### src/rtl/fifo_pkg.sv
// Shared definitions for the stream FIFO: fill-counter width helper and
// default almost-full / almost-empty thresholds.
package fifo_pkg;

  localparam int DEF_AE_THRESH = 1;
  localparam int DEF_AF_MARGIN = 2;

  // The fill counter must represent 0..DEPTH inclusive, so it needs one extra bit.
  function automatic int fill_width(input int lgflen);
    return lgflen + 1;
  endfunction

  // Default almost-full point sits DEF_AF_MARGIN words below capacity,
  // clamped so tiny FIFOs still get a legal threshold.
  function automatic int def_af_thresh(input int lgflen);
    int depth;
    depth = 1 << lgflen;
    return (depth > DEF_AF_MARGIN) ? depth - DEF_AF_MARGIN : depth;
  endfunction

endpackage

### src/rtl/fifo_mem.sv
// DEPTH x W storage with one synchronous write port and one registered read port.
// The read register forwards same-cycle write data when both ports hit one address.
module fifo_mem #(
  parameter int W  = 16,
  parameter int AW = 7
) (
  input  logic          clk,
  input  logic          rst_n,
  input  logic          wr_en,
  input  logic [AW-1:0] wr_addr,
  input  logic [W-1:0]  wr_data,
  input  logic          rd_en,
  input  logic [AW-1:0] rd_addr,
  output logic [W-1:0]  rd_data
);

  logic [W-1:0] mem [2**AW];

  always_ff @(posedge clk) begin
    if (wr_en) begin
      mem[wr_addr] <= wr_data;
    end
  end

  // Only the read register is reset; array contents are don't-care until written.
  always_ff @(posedge clk or negedge rst_n) begin
    if (!rst_n) begin
      rd_data <= '0;
    end else if (rd_en) begin
      rd_data <= (wr_en && (wr_addr == rd_addr)) ? wr_data : mem[rd_addr];
    end
  end

endmodule

### src/rtl/stream_fifo.sv
// Valid/ready stream FIFO with registered head-of-queue output, fill count and
// registered almost-full / almost-empty flags.
//
// Handshake: a transfer happens on a side exactly when valid && ready are both
// high at a rising clk edge; valid never waits on ready, and s_ready / m_valid /
// m_data are pure register outputs with no combinational path from any input.
module stream_fifo
  import fifo_pkg::*;
#(
  parameter int W         = 16,
  parameter int LGFLEN    = 7,
  parameter int AF_THRESH = def_af_thresh(LGFLEN),
  parameter int AE_THRESH = DEF_AE_THRESH
) (
  input  logic                          clk,
  input  logic                          rst_n,
  input  logic                          flush,
  input  logic [W-1:0]                  s_data,
  input  logic                          s_valid,
  output logic                          s_ready,
  output logic [W-1:0]                  m_data,
  output logic                          m_valid,
  input  logic                          m_ready,
  output logic [fill_width(LGFLEN)-1:0] fill,
  output logic                          almost_full,
  output logic                          almost_empty
);

  localparam int DEPTH = 2 ** LGFLEN;
  localparam int FW    = fill_width(LGFLEN);

  localparam logic [FW-1:0]     DEPTH_F  = FW'(DEPTH);
  localparam logic [FW-1:0]     AF_F     = FW'(AF_THRESH);
  localparam logic [FW-1:0]     AE_F     = FW'(AE_THRESH);
  localparam logic [FW-1:0]     FILL_ONE = FW'(1);
  localparam logic [LGFLEN-1:0] PTR_ONE  = LGFLEN'(1);

  if (W < 1) begin : g_bad_w
    $error("stream_fifo: W must be >= 1");
  end
  if (LGFLEN < 1) begin : g_bad_lgflen
    $error("stream_fifo: LGFLEN must be >= 1");
  end
  if (AF_THRESH < 1 || AF_THRESH > DEPTH) begin : g_bad_af
    $error("stream_fifo: AF_THRESH must be within 1..DEPTH");
  end
  if (AE_THRESH < 0 || AE_THRESH > DEPTH - 1) begin : g_bad_ae
    $error("stream_fifo: AE_THRESH must be within 0..DEPTH-1");
  end

  logic [LGFLEN-1:0] wr_ptr;
  logic [LGFLEN-1:0] rd_ptr;
  logic [LGFLEN-1:0] rd_ptr_next;
  logic [FW-1:0]     fill_next;
  logic              do_write;
  logic              do_read;
  logic              mem_wr_en;
  logic              mem_rd_en;

  always_comb begin
    do_write    = s_valid && s_ready;
    do_read     = m_valid && m_ready;
    rd_ptr_next = do_read ? rd_ptr + PTR_ONE : rd_ptr;
    fill_next   = fill;
    if (flush) begin
      fill_next = '0;
    end else if (do_write && !do_read) begin
      fill_next = fill + FILL_ONE;
    end else if (!do_write && do_read) begin
      fill_next = fill - FILL_ONE;
    end
  end

  // The read register always fetches the word that will be at the head after
  // this edge; if that word is being written right now, the memory forwards it.
  assign mem_wr_en = do_write && !flush;
  assign mem_rd_en = !flush && (fill_next != '0);

  fifo_mem #(
    .W  (W),
    .AW (LGFLEN)
  ) u_mem (
    .clk     (clk),
    .rst_n   (rst_n),
    .wr_en   (mem_wr_en),
    .wr_addr (wr_ptr),
    .wr_data (s_data),
    .rd_en   (mem_rd_en),
    .rd_addr (rd_ptr_next),
    .rd_data (m_data)
  );

  always_ff @(posedge clk or negedge rst_n) begin
    if (!rst_n) begin
      wr_ptr <= '0;
      rd_ptr <= '0;
    end else if (flush) begin
      wr_ptr <= '0;
      rd_ptr <= '0;
    end else begin
      if (do_write) begin
        wr_ptr <= wr_ptr + PTR_ONE;
      end
      rd_ptr <= rd_ptr_next;
    end
  end

  // Status outputs are registered from fill_next so they always agree with fill.
  always_ff @(posedge clk or negedge rst_n) begin
    if (!rst_n) begin
      fill         <= '0;
      m_valid      <= 1'b0;
      s_ready      <= 1'b1;
      almost_full  <= 1'b0;
      almost_empty <= 1'b1;
    end else begin
      fill         <= fill_next;
      m_valid      <= (fill_next != '0);
      s_ready      <= (fill_next < DEPTH_F);
      almost_full  <= (fill_next >= AF_F);
      almost_empty <= (fill_next <= AE_F);
    end
  end

endmodule

### config.mk
export PLATFORM = asap7
export DESIGN_NAME = stream_fifo
export DESIGN_NICKNAME = d
export VERILOG_FILES = /design/src/rtl/fifo_pkg.sv /design/src/rtl/fifo_mem.sv /design/src/rtl/stream_fifo.sv
export SDC_FILE = /design/constraint.sdc
export NUM_CORES = 2
export LEC_CHECK = 0
export BUFFER_PORTS_ARGS = -buffer_cell BUFx2_ASAP7_75t_R
export CORE_MARGIN = 1.5
export CORE_UTILIZATION = 55
export CORNER = WC
export CTS_BUF_LIST = BUFx4_ASAP7_75t_R BUFx8_ASAP7_75t_R
export CTS_CLUSTER_DIAMETER = 8
export CTS_CLUSTER_SIZE = 14
export DETAILED_ROUTE_END_ITERATION = 10
export GPL_TIMING_DRIVEN = 1
export PLACE_DENSITY = 0.78
export REMOVE_ABC_BUFFERS = 1
export SLEW_MARGIN = 5
export SYNTH_ARGS = -nofsm -noshare
export SYNTH_HDL_FRONTEND = slang
export SYNTH_SLANG_ARGS = --single-unit
export TNS_END_PERCENT = 1
### constraint.sdc
# times in ps, capacitances in fF
create_clock -name clk -period 2250 [get_ports clk]
set_clock_uncertainty 20 [all_clocks]
set_input_delay 450 -clock clk [delete_from_list [all_inputs] [get_ports clk]]
set_output_delay 450 -clock clk [all_outputs]
set_load 1 [all_outputs]
Word-level counts from Yosys, hierarchy flattened
Memory sizes are Yosys's and may differ from the RTL's. A register that Yosys moved wholly into a read port is not among the register bits.
Index checks and enable logic that the tools add are counted.
{ "classes": {"n_reduce_logical": 12, "n_lt_le_gt_ge": 3, "muxes": 9, "addsub": 4} }
{ "op_table": {"columns": ["operator", "n"], "rows": [
  ["$mux 7", 4],
  ["$mux 8", 3],
  ["$add 7x1->7 const B", 2],
  ["$add 8x1->8 const B", 1],
  ["$ge 8x7->1 const B", 1],
  ["$le 8x1->1 const B", 1],
  ["$lt 8x8->1 const B", 1],
  ["$reduce_bool 8->1", 1],
  ["$sub 8x1->8 const B", 1],
  ["$logic_and 1x1->1", 6],
  ["$logic_not 1->1", 4],
  ["$mux 1", 2],
  ["$reduce_bool 2->1", 1]
]} }
{ "word_totals": {"output_inout_bits": 28, "mem_count": 1, "wordCells": 36, "ff_bits": 26, "ram_bits": 2048, "inputBits": 21} }
{ "memory_table": {"columns": ["memory", "words", "width", "read_ports", "rd_clocked_by_memory_dff", "wr", "line_no", "text"], "rows": [
  ["u_mem.mem", 128, 16, 1, 1, 1, "fifo_mem.sv:17", "logic [W-1:0] mem [2**AW];"]
]} }

Logic depth before layout (Yosys ltp)
{ "logic_depth": {"depth_word": 8, "ltp_mapped": 14, "depth_no_buf": 12} }

Modules after synthesis
A second synthesis with hierarchy kept.
{ "hier_totals": {"cells_unflattened": 10794, "area_unflattened_um2": 1398.645} }
{ "modules_own_cells": {"columns": ["mod", "instances", "seq_area_each_um2", "area_per_inst_um2", "cells_each"], "rows": [
  ["fifo_mem", 1, 603.262, 1377.066, 10649],
  ["stream_fifo", 1, 9.856, 21.578, 145]
]} }

Least setup slack after synthesis
OpenSTA, ideal clock, no wires.
{ "synth_timing": {"path_kind": "in2reg", "start": "input m_ready", "end": "register u_mem.rd_data[0], read port of u_mem.mem", "t_arrival_ps": 987.6, "slack_ps": 1203.0, "path_buffers": 2, "cell_stages": 12, "t_required_ps": 2190.7, "setup_ps": 39.3, "path_cell_list": "INVx2 > OR5x1 > OR3x1 > NAND2x2 > OR2x2 > BUFx3 > BUFx2 > AOI211x1 > OR3x1 > OA33x2 > OR2x2 > AOI22x1"} }
{ "synth_between": {"elab_chain_len": 7, "elab_cells_between_ends": 10, "classes_between": "mux: 4; reduce/logical: 6"} }
{ "synth_lines": {"columns": ["item", "line_no", "text"], "rows": [
  ["start: declaration", "stream_fifo.sv:23", "input logic m_ready,"],
  ["$logic_and 1x1->1 *", "stream_fifo.sv:62", "do_read = m_valid && m_ready;"],
  ["$logic_and 1x1->1 / $logic_not 1->1 (equally long branches)", "stream_fifo.sv:69, stream_fifo.sv:67", null],
  ["$mux 8 / $logic_and 1x1->1 (equally long branches)", "stream_fifo.sv:69, stream_fifo.sv:67", null],
  ["$mux 8", "stream_fifo.sv:67", "end else if (do_write && !do_read) begin"],
  ["$mux 8", "stream_fifo.sv:65", "if (flush) begin"],
  ["$reduce_bool 8->1", "stream_fifo.sv:77", "assign mem_rd_en = !flush && (fill_next != '0);"],
  ["$logic_and 1x1->1", "stream_fifo.sv:77", null],
  ["end: declaration", "fifo_mem.sv:14", "output logic [W-1:0] rd_data"]
]} }
Mark *: on every way between the ends. The rest lies on a longest branch, timed or not.
A chain may end at the register's enable or synchronous reset.

Worst setup path after layout
Ends and elaborated chain as after synthesis.

==> impl_metrics.xml <==
<?xml version="1.0" encoding="UTF-8"?>
<metrics>
  <group name="status">
    <metric name="status" unit="">finished with violations</metric>
    <metric name="failed_checks" unit="">slew limit</metric>
  </group>
  <group name="setup_path">
    <metric name="worst_path_most_repeated_cell" unit="">BUFx5_ASAP7_75t_R</metric>
    <metric name="crit_path_start_kind" unit="">input port</metric>
    <metric name="cp_cell_sequence" unit="">BUFx2, INVx2, OR3x4, BUFx5, BUFx6f, BUFx5, AND3x1, OR3x1, AO33x2, OA31x2, OA21x2, OA33x2, OR2x2, AOI22x1</metric>
    <metric name="crit_path_top_delay_cell" unit="">OR3x4_ASAP7_75t_R</metric>
    <metric name="crit_family" unit="">buffers and inverters</metric>
    <metric name="nature_of_the_critical_path_endpoint" unit="">flop</metric>
    <metric name="crit_required" unit="ps">2374</metric>
    <metric name="critPathKind" unit="">in2reg</metric>
    <metric name="worst-path-max-fanout" unit="">90</metric>
    <metric name="critical_path_buf_inv_count" unit="">5</metric>
    <metric name="critical-path-max-stage-delay" unit="ps">149</metric>
    <metric name="cp_data_arrival_time" unit="ps">1509</metric>
  </group>
  <group name="layout">
    <metric name="fillCellCount" unit="">12380</metric>
    <metric name="finalCoreUtilization" unit="">0.5478</metric>
    <metric name="fraction_of_layout_cells_with_a_size_suffix_above_1" unit="">0.1492</metric>
    <metric name="n_antenna_cell" unit="">0</metric>
    <metric name="syn_to_final_growth" unit="%">-1.026</metric>
    <metric name="seqCellArea" unit="um^2">613.1</metric>
    <metric name="multi_input_comb_area" unit="um^2">711.7</metric>
    <metric name="finish.net_count" unit="">10405</metric>
    <metric name="instances_no_fill" unit="">10982</metric>
  </group>
  <group name="power_and_ir_drop">
    <metric name="power.density" unit="mW/mm^2">1406</metric>
    <metric name="maximum_vdd_ir_drop" unit="mV">0.6688</metric>
    <metric name="power.share.switching" unit="">0.3062</metric>
    <metric name="switching_power" unit="mW">0.6042</metric>
    <metric name="part_of_the_power_in_combinational_logic" unit="">0.276</metric>
    <metric name="power.sequential.fraction" unit="">0.467</metric>
    <metric name="clkPwrFrac" unit="">0.257</metric>
    <metric name="internal-power" unit="mW">1.350</metric>
    <metric name="cellLeakagePower" unit="nW">18540</metric>
  </group>
  <group name="synth">
    <metric name="synthSimpleGateAreaFrac" unit="">0.2268</metric>
    <metric name="yosys-top-cells-count" unit="">AO21x1_ASAP7_75t_R, NOR2x1_ASAP7_75t_R, DFFHQNx1_ASAP7_75t_R</metric>
    <metric name="synth_sequential_area_ratio" unit="">0.4322</metric>
    <metric name="post_synthesis_share_of_cell_area_spent_on_xor_and_xnor_gates" unit="">0.003176</metric>
    <metric name="ys.warnings.count" unit="">1</metric>
    <metric name="synth_area" unit="mm^2">0.001418</metric>
    <metric name="synth-compound-area-share" unit="">0.2717</metric>
    <metric name="synth.most_common_cell" unit="">AO21x1_ASAP7_75t_R</metric>
    <metric name="avgSynthCellArea" unit="um^2">0.1269</metric>
    <metric name="synthDistinctLibCells" unit="">46</metric>
    <metric name="synth.area.top_cells" unit="">DFFHQNx1_ASAP7_75t_R, AO21x1_ASAP7_75t_R, NOR2x1_ASAP7_75t_R, BUFx2_ASAP7_75t_R, AND3x1_ASAP7_75t_R</metric>
    <metric name="syn-instance-count" unit="">11175</metric>
    <metric name="ys_dominant_reg_cell" unit="">DFFHQNx1_ASAP7_75t_R</metric>
    <metric name="synth_adder_area_share" unit="">0</metric>
    <metric name="synth_seq_cells" unit="">2090</metric>
    <metric name="synth_comb_area_leader" unit="">compound AO/OA/AOI/OAI gates</metric>
    <metric name="synth_largest_area_cell" unit="">DFFHQNx1_ASAP7_75t_R</metric>
    <metric name="synth_top_area_frac" unit="">0.4210</metric>
    <metric name="postSynth.asyncResetShare" unit="">0.02010</metric>
  </group>
  <group name="clocking">
    <metric name="clk_pin_slew" unit="ps">27</metric>
    <metric name="clock_sink_count" unit="">2090</metric>
    <metric name="clockRootBuffer" unit="">BUFx8_ASAP7_75t_R</metric>
    <metric name="tritoncts" unit="">built</metric>
    <metric name="clock_tree.buffer_depth" unit="">4</metric>
    <metric name="clock_latency" unit="ps">186</metric>
    <metric name="post_cts_resize_count" unit="">0</metric>
    <metric name="htree_num_levels" unit="">4</metric>
    <metric name="hold_buffers" unit="">0</metric>
    <metric name="cts_inserted_buffers" unit="">178</metric>
    <metric name="post_cts_repair_timing_setup_buffer_count" unit="">0</metric>
  </group>
  <group name="detailed_routing">
    <metric name="iteration_count_of_the_initial_detailed_routing_pass" unit="">6</metric>
    <metric name="m3WireLength" unit="mm">17.65</metric>
    <metric name="detailroute.wirelength.m4" unit="mm">5.949</metric>
    <metric name="via_per_inst" unit="">9.333</metric>
    <metric name="dr.first_iter.drc_count" unit="">2675</metric>
    <metric name="route.detailed.wl_per_inst" unit="um">3.326</metric>
    <metric name="antenna_left" unit="">0</metric>
    <metric name="drt_drc_violations_left" unit="">0</metric>
    <metric name="dr_total_vias" unit="">102491</metric>
    <metric name="wl" unit="mm">36.53</metric>
    <metric name="wl_m2" unit="mm">11.79</metric>
  </group>
  <group name="sta">
    <metric name="grt_setup_unrepaired" unit="">false</metric>
    <metric name="max_slew.worst_pin.slew" unit="ps">323.5</metric>
    <metric name="rel_slew_slack" unit="">-0.01100</metric>
    <metric name="timing_hold_violations_final" unit="">0</metric>
    <metric name="timing.final.crit_share" unit="">0.6157</metric>
    <metric name="slew_violations" unit="">27</metric>
    <metric name="report.final.setup_viol" unit="">0</metric>
    <metric name="final_period_minus_worst_setup_slack" unit="ps">1385</metric>
    <metric name="maxClockFrequency" unit="GHz">0.7218</metric>
  </group>
  <group name="global_routing">
    <metric name="via_count_of_the_first_global_routing_pass" unit="">89339</metric>
    <metric name="grt_first_pass_wirelength" unit="mm">53.19</metric>
    <metric name="global_route.usage.total" unit="">0.1443</metric>
    <metric name="global_route.overflow_total" unit="">0</metric>
    <metric name="grt_start_max_net_pins" unit="">108</metric>
  </group>
  <group name="run">
    <metric name="timing.max_cap.violations" unit="">0</metric>
  </group>
  <group name="placed_design">
    <metric name="gp_congestion" unit="">0.6080</metric>
    <metric name="dp_hpwl" unit="mm">20.65</metric>
    <metric name="placed_cells" unit="">10760</metric>
    <metric name="port-buffer-count" unit="">48</metric>
  </group>
  <group name="floorplan">
    <metric name="floorplan.io_pins" unit="">49</metric>
    <metric name="fp.dieArea" unit="mm^2">0.002893</metric>
    <metric name="core" unit="mm^2">0.002563</metric>
    <metric name="placement_rows" unit="">187</metric>
    <metric name="die_height" unit="um">53.78</metric>
    <metric name="floorplan.initialDensity" unit="">0.5535</metric>
    <metric name="dieWidth" unit="um">53.78</metric>
  </group>
  <group name="min_path">
    <metric name="min_path_type" unit="">reg2reg</metric>
  </group>
</metrics>
-- final cells by class --
class	instances	share of cell area
clock buffers	205	0.02446
clock inverters	10	0.001101
inverters	67	0.002202
multi-input cells	7785	0.5069
flip-flops and latches	2090	0.4367
well taps	563	0.01169
tie cells	42	0.001309
repair buffers	220	0.01558
-- power groups by stage --
| stage | clock network [mW] | registers, mW | logic [mW] |
|---|---|---|---|
| 5_1_grt | 0.530 | 0.922 | 0.558 |
| 3_3_place_gp | 0 | 0.951 | 0.528 |
| 4_1_cts | 0.505 | 0.921 | 0.530 |
| 6_report | 0.508 | 0.921 | 0.544 |
| 2_1_floorplan | 0 | 0.949 | 0.571 |
| 3_5_place_dp | 0 | 0.951 | 0.529 |
-- worst reg2reg max path, stage by stage (launching register included) --
cell,delay (ps)
DFFASRHQNx1_ASAP7_75t_R,89
BUFx2_ASAP7_75t_R,99
INVx2_ASAP7_75t_R,127
AND3x1_ASAP7_75t_R,82
BUFx5_ASAP7_75t_R,86
XNOR2x2_ASAP7_75t_R,152
BUFx5_ASAP7_75t_R,122
BUFx3_ASAP7_75t_R,148
AO21x1_ASAP7_75t_R,82
OA211x2_ASAP7_75t_R,56
OA33x2_ASAP7_75t_R,67
OA211x2_ASAP7_75t_R,71
OAI22x1_ASAP7_75t_R,39
AO221x1_ASAP7_75t_R,48
AO221x1_ASAP7_75t_R,38
-- cells by family after synthesis --
kind of cell / count (synthesis)
simple gates: 3664
buf+inv: 1299
flops: 2090
xor+xnor: 28
other cells: 1
compound gates: 4093
-- metrics by stage --
stage / setup TNS, ps / instance area [um^2] / worst slack (ps) / hold WS (ps) / total power [mW]
3_3_place_gp: 0 / 1366 / 726.3 / 83.93 / 1.479
2_1_floorplan: -140917 / 1330 / -8621 / 60.19 / 1.520
3_5_place_dp: 0 / 1366 / 720.4 / 84.28 / 1.481
4_1_cts: 0 / 1402 / 922.0 / 85.31 / 1.956
6_report: 0 / 1404 / 864.7 / 85.26 / 1.973
5_1_grt: 0 / 1404 / 881.1 / 87.22 / 2.010
-- routing by layer --
metal | share of wire | track usage
M7 | 0.0016 | 0.001938
M6 | 0.00079 | 0.0004032
M5 | 0.029 | 0.02804
M4 | 0.16 | 0.04331
M3 | 0.48 | 0.2972
M2 | 0.32 | 0.3324
-- worst paths after layout --
kind                             startpoint                to  slack [ps]  cells past startpoint
min in group asynchronous             rst_n  u_mem.rd_data[3]         303                      1
min reg2reg                u_mem.mem[28][5]  u_mem.mem[28][5]          85                      2
max in group asynchronous             rst_n      almost_empty        1679                      2
min                        u_mem.mem[28][5]  u_mem.mem[28][5]          85                      2
max reg2reg                       rd_ptr[0]  u_mem.rd_data[2]         890                     14
max                                 m_ready  u_mem.rd_data[0]         865                     14
-- sequential cells by signal (all words and copies together) (netlist names) --
register / flops
s_ready: 1
almost_full: 1
wr_ptr: 7
fill: 8
u_mem.rd_data: 16
almost_empty: 1
rd_ptr: 7
u_mem.mem: 2048
m_valid: 1
-- placed cells by master (no fill, tap or decap), types with 53 or more instances in the layout --
cell / count
OA211x2_ASAP7_75t_R: 511
OA33x2_ASAP7_75t_R: 90
AND2x2_ASAP7_75t_R: 163
BUFx8_ASAP7_75t_R: 184
INVx1_ASAP7_75t_R: 59
BUFx5_ASAP7_75t_R: 65
OR2x2_ASAP7_75t_R: 124
OA21x2_ASAP7_75t_R: 180
NOR2x1_ASAP7_75t_R: 2059
BUFx2_ASAP7_75t_R: 106
OR3x1_ASAP7_75t_R: 391
AO21x1_ASAP7_75t_R: 3236
AND3x1_ASAP7_75t_R: 824
NAND2x1_ASAP7_75t_R: 53
DFFHQNx1_ASAP7_75t_R: 2048
No activity file was read; power rests on OpenSTA's default activity.
